### src/rtl/ram_arbiter.sv
// ---------------------------------------------------------------------------
// ram_arbiter
// Round-robin arbiter that shares one single-port RAM between three
// requesters: [0] io loader, [1] euler, [2] step.
//
// The grant is registered. It is held across beats while the owner keeps
// lock asserted. Holding is limited to MAX_BURST beats when another
// requester is waiting. A release and the next grant decision happen at
// the same edge, so there is no dead cycle between owners. Read data
// returns one cycle after the read address. rvalid is steered to the
// requester that issued the read, even if the grant has moved on by then.
//
// Ports
//   clk                 : single clock, rising edge
//   rst                 : asynchronous active-low reset
//   req/lock/wr [2:0]   : per-requester request, burst hold, direction (1=write)
//   addr0..2  [AW-1:0]  : per-requester RAM address
//   wdata0..2 [DW-1:0]  : per-requester write data
//   gnt        [2:0]    : registered one-hot (or zero) grant
//   owner      [1:0]    : granted requester index, 3 when idle
//   rvalid     [2:0]    : per-requester read-data-valid pulse
//   rdata      [DW-1:0] : read data (pass-through of ram_rdata)
//   ram_address/ram_WR_RD/ram_wdata : shared RAM request, zero when no beat
//   ram_rdata  [DW-1:0] : RAM read data, valid one cycle after a read address
// ---------------------------------------------------------------------------
module ram_arbiter #(
    parameter int DW        = 64,
    parameter int AW        = 64,
    parameter int MAX_BURST = 16
) (
    input  logic          clk,
    input  logic          rst,
    input  logic [2:0]    req,
    input  logic [2:0]    lock,
    input  logic [2:0]    wr,
    input  logic [AW-1:0] addr0,
    input  logic [AW-1:0] addr1,
    input  logic [AW-1:0] addr2,
    input  logic [DW-1:0] wdata0,
    input  logic [DW-1:0] wdata1,
    input  logic [DW-1:0] wdata2,
    output logic [2:0]    gnt,
    output logic [1:0]    owner,
    output logic [2:0]    rvalid,
    output logic [DW-1:0] rdata,
    output logic [AW-1:0] ram_address,
    output logic          ram_WR_RD,
    output logic [DW-1:0] ram_wdata,
    input  logic [DW-1:0] ram_rdata
);

    localparam logic [5:0] CNT_MAX = 6'(MAX_BURST - 1);
    localparam logic [1:0] IDLE_OWNER = 2'd3;

    typedef enum logic {S_IDLE, S_OWN} state_t;

    state_t     r_state, w_nxt_state;
    logic [2:0] r_gnt, w_nxt_gnt;
    logic [1:0] r_owner, w_nxt_owner;
    logic [1:0] r_ptr, w_nxt_ptr;
    logic [5:0] r_beat_cnt, w_nxt_cnt;
    // Pending-read flags: one bit per requester whose read beat was last cycle.
    logic [2:0] r_rvalid, w_nxt_rvalid;

    // Per-requester views padded to 4 entries so that r_owner==3 (idle)
    // selects a harmless zero entry.
    logic [3:0]           w_req4, w_lock4, w_wr4;
    logic [3:0][AW-1:0]   w_addr;
    logic [3:0][DW-1:0]   w_wdata;

    logic       w_beat;
    logic       w_others;
    logic       w_release;
    logic       w_pick_vld;
    logic [1:0] w_pick_idx;

    assign w_req4  = {1'b0, req};
    assign w_lock4 = {1'b0, lock};
    assign w_wr4   = {1'b0, wr};

    assign w_addr[0]  = addr0;
    assign w_addr[1]  = addr1;
    assign w_addr[2]  = addr2;
    assign w_addr[3]  = '0;
    assign w_wdata[0] = wdata0;
    assign w_wdata[1] = wdata1;
    assign w_wdata[2] = wdata2;
    assign w_wdata[3] = '0;

    // Round-robin search starting just after the last granted requester.
    // The previous owner is tried last, so it is re-granted only when
    // nobody else is asking.
    always_comb begin
        logic [1:0] o0, o1, o2;
        case (r_ptr)
            2'd0:    begin o0 = 2'd1; o1 = 2'd2; o2 = 2'd0; end
            2'd1:    begin o0 = 2'd2; o1 = 2'd0; o2 = 2'd1; end
            default: begin o0 = 2'd0; o1 = 2'd1; o2 = 2'd2; end
        endcase
        w_pick_vld = 1'b1;
        w_pick_idx = IDLE_OWNER;
        if (w_req4[o0])      w_pick_idx = o0;
        else if (w_req4[o1]) w_pick_idx = o1;
        else if (w_req4[o2]) w_pick_idx = o2;
        else                 w_pick_vld = 1'b0;
    end

    assign w_beat    = (r_state == S_OWN) && w_req4[r_owner];
    assign w_others  = |(req & ~r_gnt);
    assign w_release = !w_req4[r_owner] || !w_lock4[r_owner]
                     || ((r_beat_cnt == CNT_MAX) && w_others);

    // Next-state / grant decision
    always_comb begin
        w_nxt_state = r_state;
        w_nxt_gnt   = r_gnt;
        w_nxt_owner = r_owner;
        w_nxt_ptr   = r_ptr;
        w_nxt_cnt   = r_beat_cnt;
        case (r_state)
            S_IDLE: begin
                if (w_pick_vld) begin
                    w_nxt_state = S_OWN;
                    w_nxt_gnt   = 3'b001 << w_pick_idx;
                    w_nxt_owner = w_pick_idx;
                    w_nxt_ptr   = w_pick_idx;
                    w_nxt_cnt   = '0;
                end
            end
            S_OWN: begin
                if (w_release) begin
                    // Every release starts a fresh grant, even when the
                    // same requester wins again, so the beat count restarts.
                    w_nxt_cnt = '0;
                    if (w_pick_vld) begin
                        w_nxt_gnt   = 3'b001 << w_pick_idx;
                        w_nxt_owner = w_pick_idx;
                        w_nxt_ptr   = w_pick_idx;
                    end else begin
                        w_nxt_state = S_IDLE;
                        w_nxt_gnt   = '0;
                        w_nxt_owner = IDLE_OWNER;
                    end
                end else if (r_beat_cnt != CNT_MAX) begin
                    // No release implies a beat. A lone owner saturates here.
                    w_nxt_cnt = r_beat_cnt + 6'd1;
                end
            end
            default: begin
                w_nxt_state = S_IDLE;
                w_nxt_gnt   = '0;
                w_nxt_owner = IDLE_OWNER;
                w_nxt_cnt   = '0;
            end
        endcase
    end

    // Read return is tagged with the issuing requester, not the next owner.
    assign w_nxt_rvalid = (w_beat && !w_wr4[r_owner]) ? r_gnt : 3'b000;

    always_ff @(posedge clk or negedge rst) begin
        if (!rst) begin
            r_state    <= S_IDLE;
            r_gnt      <= '0;
            r_owner    <= IDLE_OWNER;
            r_ptr      <= 2'd2;
            r_beat_cnt <= '0;
            r_rvalid   <= '0;
        end else begin
            r_state    <= w_nxt_state;
            r_gnt      <= w_nxt_gnt;
            r_owner    <= w_nxt_owner;
            r_ptr      <= w_nxt_ptr;
            r_beat_cnt <= w_nxt_cnt;
            r_rvalid   <= w_nxt_rvalid;
        end
    end

    // RAM side is driven only during a beat. Reset forces IDLE
    // asynchronously, which zeroes these outputs at once.
    assign ram_WR_RD   = w_beat & w_wr4[r_owner];
    assign ram_address = w_beat ? w_addr[r_owner]  : '0;
    assign ram_wdata   = w_beat ? w_wdata[r_owner] : '0;

    assign gnt    = r_gnt;
    assign owner  = r_owner;
    assign rvalid = r_rvalid;
    assign rdata  = ram_rdata;

endmodule

### config.mk
export PLATFORM = ihp-sg13g2
export DESIGN_NAME = ram_arbiter
export DESIGN_NICKNAME = d
export VERILOG_FILES = /design/src/rtl/ram_arbiter.sv
export SDC_FILE = /design/constraint.sdc
export NUM_CORES = 1
export LEC_CHECK = 0
export BUFFER_PORTS_ARGS = -buffer_cell sg13g2_buf_2
export CELL_PAD_IN_SITES_DETAIL_PLACEMENT = 0
export CELL_PAD_IN_SITES_GLOBAL_PLACEMENT = 1
export CORE_UTILIZATION = 19
export CTS_BUF_LIST = sg13g2_buf_2
export DETAILED_ROUTE_END_ITERATION = 10
export GPL_TIMING_DRIVEN = 0
export PLACE_DENSITY = 0.86
export SYNTH_ARGS = -nofsm -noshare
export SYNTH_HDL_FRONTEND = slang
export SYNTH_SLANG_ARGS = --single-unit
### constraint.sdc
create_clock -name clk -period 1.1 [get_ports clk]
set_input_delay 0.11 -clock clk [delete_from_list [all_inputs] [get_ports clk]]
set_output_delay 0.11 -clock clk [all_outputs]
set_load 0.03 [all_outputs]
==> results.md, run 1 <==
- # IOs: 660
- Synth cell types: 23
- RSZ-0062 raised after global routing: true
- Post-CTS Hold Buffers: 0
- GR Overflow Total: 0
- H-tree Lvls: 2
- Final WL: 50.4 mm
- Critical Path Source Type: flop
- Final worst slack: -0.434 ns
- Clock power frac: 1.3%
- Synth cell count leaders: mux2_1 (135), nor2_1 (133), a22oi_1 (131)
- DR iter-0 viols: 575
- Buffers on Ports: 595
- CP max stage delay: 0.21 ns
- Routability cong.: 0.679
- Flop pwr share: 6.3%
- Root Driver: buf_2
- Power density cells: 1050 nW/µm²
- Mapped Avg Cell Area: 11.9 µm²
- Core area: 37600 µm²
- Clk Latency, worst-skew pair: 0.18 ns
- Most frequent cell after synthesis: mux2_1
- Die ar.: 53100 µm²
- Number of synthesized register bits: 17
- Fill cell count: 2194
- Die Y: 231 µm
- DR vias/cell: 5.75
- Power share of the combinational group: 92.4%
- CTS Sinks: 17
- Stages on the worst setup path: 11
- Measured slew at the worst slew-check pin: 0.229 ns
- HPWL Detailed: 42.1 mm
- TritonCTS buffer count: 5
- Mapped cell area: 7260 µm²
- CP endpoint kind: output pin
- Synth warn: 1
- Tapcell Cnt: 0
- First-pass GRT wire length: 68.5 mm
- Die width: 231 µm
- Yosys top cell area share: 33.7%
- Antenna-violating nets left: 0
- Worst clock skew: 0.00624 ns
- Final Hold Fails: 0
- Max-Cap Viols: 0
- Crit path time final: 1.53 ns
- Antenna violations before repair: 0
- Max-fanout violation count: 0
- Post-Syn Instances: 609
- CP Data Required Time: 0.99 ns
- Slew HR: 90.8%
- Critical path class: flop to output pin
- Hold WS: 0.103 ns
- DR vias: 7481
- Critical-path top delay cell: dfrbpq_2
- Biggest area consumer among synthesized cells: mux2_1
- Ant diodes: 0
- Final setup violation count: 145
- Sw Pwr: 0.00770 W
- Most common cell on crit path: buf_8
- Switching part of the total: 42.3%
- Max Root-Sink Buffers: 2
- VDD IR max: 14.3 mV
- GRT Util Overall: 11.6%
- Leak pwr: 1490 nW
- Vias in the first global route: 7588
- Worst Path Buf+Inv: 7
- Area delta synth->final: 139%
- Wirelength per Cell: 38.8 µm
- Num rows: 51
- DRC Markers: 0
- Failing checks: negative setup slack
- Internal power: 0.0105 W
- Worst EP arrival: 1.42 ns
- Sum Neg Setup Slack: -47.08 ns
- Initial core utilization: 19.3%
- Fmax: 0.652 GHz
- CP cell instances: buf_16, mux2_1, mux2_1, nand2_2, buf_4, buf_8, buf_8, buf_8, buf_8, nor2_2, buf_8
- Share of layout cells above drive strength 1: 64.8%
- TritonCTS clock tree: done
- Synth Flop Type: dfrbpq_1
- Worst path top cell family by delay: buffers and inverters
- Synth Net Count: 1068
- Dominant cells by area after synthesis: mux2_1 (34%), a22oi_1 (20%), nor2_1 (13%)
- Hold Crit Class: input port to asynchronous set/reset pin
- Clock transition at path regs: 0.06 ns
- Register area share after synthesis: 11.5%
- Status: finished with violations
- Slew Limit Fails: 0
- Worst-case reg-to-reg path depth: 9
- Largest net degree at the start of global routing: 9
- Drt pass-1 iters: 4
- Tcrit/Tclk final: 139%
- Nets: 1758
- Crit Path Max Fanout: 8
==> path summary, 6_finish.rpt <==
path	startpoint	to	slack (ns)
setup / recovery	owner[0]	ram_wdata[51]	-0.43
hold / removal	rst	rvalid[1]	0.10
setup reg to reg	owner[0]	r_ptr[1]	-0.19
hold reg to reg	gnt[1]	rvalid[1]	0.31
max in group asynchronous	rst	r_beat_cnt[3]	0.45
min in group clk	req[0]	r_state	0.25
==> state kept, by name, summed over array words and instances, names as in the netlist <==
register	flops
rvalid	3
r_beat_cnt	6
gnt	3
owner	2
r_ptr	2
r_state	1
==> worst register-to-register path: stages (launching register included) <==
cell,delay (ns)
dfrbpq_2,0.22
buf_16,0.08
buf_1,0.08
mux2_1,0.16
mux2_1,0.12
and3_1,0.10
buf_8,0.08
buf_1,0.07
a21oi_2,0.09
mux2_1,0.17
==> stage by stage <==
step           utilization [%]  setup slack (ns)  power, W  cell area (µm²)  cells
2_1_floorplan                -           -0.0290   0.00824             7740    609
3_3_place_gp              35.0            -0.499    0.0114            13100   1204
3_5_place_dp              36.1             -1.12    0.0120            13600   1264
4_1_cts                   45.3            -0.443    0.0174            17000   1293
5_1_grt                   46.3            -0.533    0.0189            17400   1300
6_report                  46.3            -0.434    0.0182            17400   1300
==> power by group through the flow <==
stage          Clock [W]  Sequential [W]  Combinational [W]
5_1_grt         0.000264         0.00115             0.0175
6_report        0.000234         0.00114             0.0168
2_1_floorplan          0         0.00119            0.00705
4_1_cts         0.000238         0.00114             0.0160
3_3_place_gp           0         0.00114             0.0103
3_5_place_dp           0         0.00114             0.0109
==> routing by layer <==
layer   wire (µm)  part of all wire [%]  GRT usage (%)
Metal2      26400                    52           29.2
Metal3      21800                    43           18.1
Metal4       2180                   4.3          0.366
Metal5         10                 0.020              0
==> kinds of logic after synthesis <==
kind of cell | after synthesis | synth area share [%]
buf+inv | 136 | 14.3
flops | 17 | 11.5
simple gates | 164 | 17.4
mux | 135 | 33.7
compound gates | 157 | 23.1
==> cells in the final DEF (no fill, tap or decap), types with 9 or more instances in the layout <==
master / n
buf_2: 498
buf_8: 167
mux2_1: 133
a22oi_1: 131
nor2_2: 120
buf_1: 105
buf_16: 24
buf_4: 21
dfrbpq_1: 16
nor2_1: 13
inv_1: 11
o21ai_1: 9
==> what timing repair did <==
action	CTS	global route
pin swaps	98	19
gates resized for setup	450	33
setup buffers	25	11
setup endpoints to repair	145	145
==> final cells by class <==
cell class	count	area (µm²)	area share, %
Timing Repair Buffer	685	8930	51.4
Multi-Input combinational cell	456	5860	33.7
Buffer	125	1640	9.45
Sequential cell	17	835	4.80
Inverter	9	54.4	0.313
Clock buffer	5	45.4	0.261
Clock inverter	3	16.3	0.0940
Note: power is estimated with default switching activity, not from simulation.
==> run 2, diff against run 1 <==
==> config.mk (replaced) <==
export PLATFORM = ihp-sg13g2
export DESIGN_NAME = ram_arbiter
export DESIGN_NICKNAME = d
export VERILOG_FILES = /design/src/rtl/ram_arbiter.sv
export SDC_FILE = /design/constraint.sdc
export NUM_CORES = 1
export LEC_CHECK = 0
export BUFFER_PORTS_ARGS = -buffer_cell sg13g2_buf_2
export CELL_PAD_IN_SITES_DETAIL_PLACEMENT = 1
export CELL_PAD_IN_SITES_GLOBAL_PLACEMENT = 2
export CORE_UTILIZATION = 13
export CTS_BUF_LIST = sg13g2_buf_2
export DETAILED_ROUTE_END_ITERATION = 10
export GPL_TIMING_DRIVEN = 0
export PLACE_DENSITY = 0.82
export SETUP_SLACK_MARGIN = 0.15
export SYNTH_ARGS = -nofsm -noshare
export SYNTH_HDL_FRONTEND = slang
export SYNTH_SLANG_ARGS = --single-unit
==> results.md, run 2 (synthesis gave the netlist of run 1 again) <==
- Worst path top cell family by delay: buffers and inverters (unchanged)
- Clk Latency, worst-skew pair: 0.19 ns (was 0.18 ns)
- Sum Neg Setup Slack: -64.15 ns (was -47.08 ns)
- Die ar.: 73700 µm² (was 53100 µm²)
- Routability cong.: 0.622 (was 0.679)
- Power density cells: 1080 nW/µm² (was 1050 nW/µm²)
- Final Cell Area: 17800 µm² (was 17400 µm²)
- First-pass GRT wire length: 69.2 mm (was 68.5 mm)
- Critical-path top delay cell: dfrbpq_1 (was dfrbpq_2)
- H-tree Lvls: 2 (unchanged)
- DP Area: 13300 µm² (was 13600 µm²)
- Switching part of the total: 41.9% (was 42.3%)
- Max Root-Sink Buffers: 2 (unchanged)
- Leak pwr: 2420 nW (was 1490 nW)
- CP max stage delay: 0.19 ns (was 0.21 ns)
- Core area: 55200 µm² (was 37600 µm²)
- Largest register by flop count: r_beat_cnt (unchanged)
- Worst EP arrival: 1.52 ns (was 1.42 ns)
- Die width: 271 µm (was 231 µm)
- Most common cell on crit path: buf_16 (was buf_8)
- Area delta synth->final: 144% (was 139%)
- Worst Path Buf+Inv: 9 (was 7)
- Buffers on Ports: 595 (unchanged)
- Internal power: 0.0111 W (was 0.0105 W)
- Most frequent cells in the layout: buf_2 (523), buf_8 (155), mux2_1 (131), a22oi_1 (131), buf_1 (111) (was buf_2 (498), buf_8 (167), mux2_1 (133))
- Num rows: 62 (was 51)
- Sw Pwr: 0.00800 W (was 0.00770 W)
- RSZ-0062 raised after global routing: true (unchanged)
- Status: finished with violations (unchanged)
- Final Hold Fails: 0 (unchanged)
- Largest register FFs: 6 (unchanged)
- CP Data Required Time: 0.99 ns (about the same)
- Max-fanout violation count: 0 (unchanged)
- Failing checks: negative setup slack (unchanged)
- Clock power frac: 1.3% (about the same)
- Root Driver: buf_2 (unchanged)
- Hold Crit Class: input port to asynchronous set/reset pin (unchanged)
- Drt pass-1 iters: 4 (unchanged)
- CP endpoint kind: output pin (unchanged)
- Final worst slack: -0.533 ns (was -0.434 ns)
- Pre-CTS setup slack: -1.13 ns (was -1.12 ns)
- Share of layout cells above drive strength 1: 63.3% (was 64.8%)
- Die Y: 271 µm (was 231 µm)
- Measured slew at the worst slew-check pin: 0.290 ns (was 0.229 ns)
- Antenna-violating nets left: 0 (unchanged)
- TritonCTS buffer count: 5 (unchanged)
- GRT Util Overall: 8.59% (was 11.6%)
- Largest net degree at the start of global routing: 9 (unchanged)
- Critical Path Source Type: flop (unchanged)
- HPWL Detailed: 46.2 mm (was 42.1 mm)
- Crit path time final: 1.63 ns (was 1.53 ns)
- Fmax: 0.612 GHz (was 0.652 GHz)
- CP cell instances: buf_8, buf_16, mux2_1, mux2_1, nand2_2, buf_8, buf_16, buf_8, buf_16, buf_16, buf_16, nor2_2, buf_8 (was buf_16, mux2_1, mux2_1, nand2_2, buf_4, buf_8, buf_8, buf_8, buf_8, nor2_2, buf_8)
- Ant diodes: 0 (unchanged)
- Crit Path Max Fanout: 8 (unchanged)
- DRC Markers: 0 (unchanged)
- GR Overflow Total: 0 (unchanged)
- Final setup violation count: 145 (unchanged)
- Max-Cap Viols: 0 (unchanged)
- Slew HR: 88.4% (was 90.8%)
- Final WL: 54.0 mm (was 50.4 mm)
- DR iter-0 viols: 435 (was 575)
- Antenna violations before repair: 0 (unchanged)
- R2R Setup Slk: -0.35 ns (was -0.19 ns)
- Slew Limit Fails: 0 (unchanged)
- Tcrit/Tclk final: 148% (was 139%)
- Clock transition at path regs: 0.06 ns (about the same)
- VDD IR max: 16.5 mV (was 14.3 mV)
- Flop pwr share: 5.9% (was 6.3%)
- Nets: 1789 (was 1758)
- Initial core utilization: 13.2% (was 19.3%)
- Critical path class: flop to output pin (unchanged)
- DR vias: 7267 (was 7481)
- DR vias/cell: 5.46 (was 5.75)
- TritonCTS clock tree: done (unchanged)
- Worst clock skew: 0.00642 ns (was 0.00624 ns)
- Power share of the combinational group: 92.8% (was 92.4%)
- Vias in the first global route: 7692 (was 7588)
- Tapcell Cnt: 0 (unchanged)
- CTS Sinks: 17 (unchanged)
- # IOs: 660 (unchanged)
- Wirelength per Cell: 40.6 µm (was 38.8 µm)
- Most common cell after layout, fill and taps aside: buf_2 (unchanged)
- Post-CTS Hold Buffers: 0 (unchanged)
-- run 2: repair_timing --
| item | CTS | global route |
|---|---|---|
| gates resized for setup | 377 | 162 |
| setup buffers | 29 | 30 |
| endpoints found under the setup margin | 146 | 145 |
| pin swaps | 43 | 70 |
-- run 2: through the flow --
stage / power, W / cells / util [%] / hold WS, ns
6_report: 0.0191 / 1331 / 32.1 / 0.107
5_1_grt: 0.0200 / 1331 / 32.1 / 0.0921
4_1_cts: 0.0165 / 1301 / 29.1 / 0.105
3_5_place_dp: 0.0120 / 1264 / 24.1 / 0.298
3_3_place_gp: 0.0114 / 1204 / 23.3 / 0.279
2_1_floorplan: 0.00790 / 609 / - / 0.207
-- run 2: worst reg2reg max path: cells and delay by family (launching register included) --
family	cells	stage delay [ns]
AOI/OAI and AO/OA	1	0.10
buffers and inverters	11	0.72
DFF	1	0.19
and+or+nand+nor	3	0.33
-- run 2: metal layers --
layer | vias up | part of all wire (%) | wire length, µm | track usage (%)
Metal1 | 3608 | - | - | -
Metal2 | 3523 | 55 | 29700 | 21.5
Metal3 | 136 | 43 | 23100 | 13.5
Metal4 | 0 | 2.3 | 1230 | 0.0875
Metal5 | - | 0 | 0 | 0
-- run 2: worst paths after layout --
path	startpoint	end	cells after the start
max reg2reg	owner[0]	rvalid[1]	15
max in group asynchronous	rst	r_state	3
min in group clk	req[2]	r_state	3
min reg2reg	gnt[0]	rvalid[0]	1
min	rst	r_beat_cnt[3]	1
max	owner[0]	ram_address[44]	13
-- run 2: final cells by class --
type | count | area [µm²]
inverter | 9 | 56.2
clock inverter | 3 | 16.3
sequential | 17 | 833
buffer | 127 | 1720
timing repair buffer | 714 | 9310
fill | 4099 | 37500
multi-input combinational | 456 | 5760
clock buffer | 5 | 45.4
-- run 2: power groups by stage --
stage	Sequential, W	Combinational (W)	Clock, W
2_1_floorplan	0.00119	0.00671	0
3_3_place_gp	0.00113	0.0103	0
3_5_place_dp	0.00113	0.0109	0
4_1_cts	0.00112	0.0151	0.000253
5_1_grt	0.00114	0.0186	0.000281
6_report	0.00112	0.0177	0.000248
==> run 3, diff against run 2 <==
--- a/config.mk
+++ b/config.mk
@@ -14,6 +14,7 @@
 export GPL_TIMING_DRIVEN = 0
 export PLACE_DENSITY = 0.82
 export SETUP_SLACK_MARGIN = 0.15
+export SKIP_LAST_GASP = 1
 export SYNTH_ARGS = -nofsm -noshare
 export SYNTH_HDL_FRONTEND = slang
 export SYNTH_SLANG_ARGS = --single-unit
==> constraint.sdc (replaced) <==
create_clock -name clk -period 1.1 [get_ports clk]
set_input_delay 0.165 -clock clk [delete_from_list [all_inputs] [get_ports clk]]
set_output_delay 0.165 -clock clk [all_outputs]
set_load 0.03 [all_outputs]
==> results.md, run 3 (synthesis gave the netlist of run 1 again) <==
- Max Root-Sink Buffers: 2 (unchanged)
- Worst EP arrival: 1.48 ns (was 1.52 ns)
- GRT Util Overall: 8.53% (was 8.59%)
- Routability cong.: 0.620 (was 0.622)
- DR iter-0 viols: 434 (was 435)
- Buffers on Ports: 595 (unchanged)
- Root Driver: buf_2 (unchanged)
- Fill cell count: 4099 (unchanged)
- Slew Limit Fails: 0 (unchanged)
- Core area: 55200 µm² (unchanged)
- Die ar.: 73700 µm² (unchanged)
- Status: finished with violations (unchanged)
- # IOs: 660 (unchanged)
- TritonCTS buffer count: 5 (unchanged)
- Initial core utilization: 13.2% (unchanged)
- Clk Latency, worst-skew pair: 0.20 ns (was 0.19 ns)
- HPWL Detailed: 45.0 mm (was 46.2 mm)
- Critical Path Source Type: flop (unchanged)
- Most common cell after layout, fill and taps aside: buf_2 (unchanged)
- VDD IR max: 17.5 mV (was 16.5 mV)
- Largest register by flop count: r_beat_cnt (unchanged)
- Area delta synth->final: 145% (was 144%)
- Max-Cap Viols: 0 (unchanged)
- Ant diodes: 0 (unchanged)
- CTS Sinks: 17 (unchanged)
- DR vias/cell: 5.63 (was 5.46)
- Tapcell Cnt: 0 (unchanged)
- Failing checks: negative setup slack (unchanged)
- Num rows: 62 (unchanged)
- Critical path class: flop to output pin (unchanged)
- Final worst slack: -0.546 ns (was -0.533 ns)
- Final setup violation count: 145 (unchanged)
- Hold WS: 0.165 ns (was 0.107 ns)
- Crit Path Max Fanout: 8 (unchanged)
- Share of layout cells above drive strength 1: 64.9% (was 63.3%)
- Slew HR: 89.9% (was 88.4%)
- CP endpoint kind: output pin (unchanged)
- Post-CTS Hold Buffers: 0 (unchanged)
- Antenna-violating nets left: 0 (unchanged)
- Die width: 271 µm (unchanged)
- Leak pwr: 2430 nW (was 2420 nW)
- Worst clock skew: 0.0130 ns (was 0.00642 ns)
- TritonCTS clock tree: done (unchanged)
- Largest register FFs: 6 (unchanged)
- Vias in the first global route: 7622 (was 7692)
- DR vias: 7369 (was 7267)
- Largest net degree at the start of global routing: 9 (unchanged)
- Fmax: 0.607 GHz (was 0.612 GHz)
- Max-fanout violation count: 0 (unchanged)
- Wirelength per Cell: 40.8 µm (was 40.6 µm)
- CP Data Required Time: 0.94 ns (was 0.99 ns)
- Final Hold Fails: 0 (unchanged)
- H-tree Lvls: 2 (unchanged)
- Most frequent cells in the layout: buf_2 (508), buf_8 (169), mux2_1 (134) (was buf_2 (523), buf_8 (155), mux2_1 (131), a22oi_1 (131), buf_1 (111))
- RSZ-0062 raised after global routing: true (unchanged)
- Drt pass-1 iters: 4 (unchanged)
- Crit path time final: 1.65 ns (was 1.63 ns)
- Antenna violations before repair: 0 (unchanged)
- Final WL: 53.4 mm (was 54.0 mm)
- Measured slew at the worst slew-check pin: 0.252 ns (was 0.290 ns)
- Clock transition at path regs: 0.07 ns (was 0.06 ns)
- GR Overflow Total: 0 (unchanged)
- Tcrit/Tclk final: 150% (was 148%)
- Final Total Pwr: 0.0192 W (was 0.0191 W)
- Power density cells: 1080 nW/µm² (about the same)
- First-pass GRT wire length: 69.1 mm (was 69.2 mm)
- Die Y: 271 µm (unchanged)
- DRC Markers: 0 (unchanged)
- Nets: 1767 (was 1789)
- Hold Crit Class: input port to asynchronous set/reset pin (unchanged)
-- run 3: changes by cell type in the layout (fill, tap and decap cells not counted), sizes merged --
| cell | before | now |
|---|---|---|
| buf | 846 | 824 |
-- run 3: worst paths after layout --
path,startpoint,to,slack (ns),cells past startpoint
min reg2reg,r_beat_cnt[3],r_beat_cnt[3],0.30,2
min in group clk,req[0],r_state,0.29,3
max in group asynchronous,rst,rvalid[0],0.35,3
max,owner[0],ram_address[37],-0.55,11
min,rst,rvalid[1],0.17,1
max reg2reg,owner[0],rvalid[0],-0.19,9
-- run 3: timing repair --
item / in CTS / in global routing
pin swaps: 65 / 57
setup endpoints to repair: 146 / 145
gates resized for setup: 447 / 116
setup buffers: 26 / 11
-- run 3: critical path: stages (launching register included) --
cell,delay (ns)
dfrbpq_1,0.20
buf_8,0.08
buf_16,0.07
mux2_1,0.13
mux2_1,0.12
nand2_2,0.09
buf_8,0.11
buf_16,0.09
buf_16,0.09
buf_16,0.08
nor2_2,0.10
buf_8,0.11
-- run 3: final cells by class --
| cell class | count | area, µm² | share of cell area [%] |
|---|---|---|---|
| plain buffers | 127 | 1810 | 10.2 |
| clock buffers | 5 | 45.4 | 0.255 |
| clock inverters | 3 | 16.3 | 0.0918 |
| inverters | 9 | 59.9 | 0.337 |
| multi-input cells | 456 | 5830 | 32.8 |
| flip-flops and latches | 17 | 833 | 4.68 |
| repair buffers | 692 | 9190 | 51.7 |
-- run 3: where the power goes --
| part | switching [W] | internal, W |
|---|---|---|
| logic | 0.00779 | 0.0100 |
| clock network | 0.000155 | 0.0000986 |
| registers | 0.0000842 | 0.00105 |
| total | 0.00803 | 0.0111 |
-- run 3: stage by stage --
stage	instance area (µm²)	std cells	setup TNS [ns]	util [%]	setup WS, ns
finish	17800	1309	-64.13	32.2	-0.546
floorplan	7590	609	-6.30	-	-0.0652
global route	17800	1309	-78.05	32.2	-0.677
global placement	13000	1204	-42.63	23.5	-0.492
detailed placement	13400	1264	-121.91	24.3	-1.23
CTS	16800	1298	-66.54	30.5	-0.577
-- run 3: routing by layer --
layer   GRT usage, %  routed length, µm
Metal5             0                  7
Metal4         0.233               1560
Metal3          13.3              22600
Metal2          21.4              29200
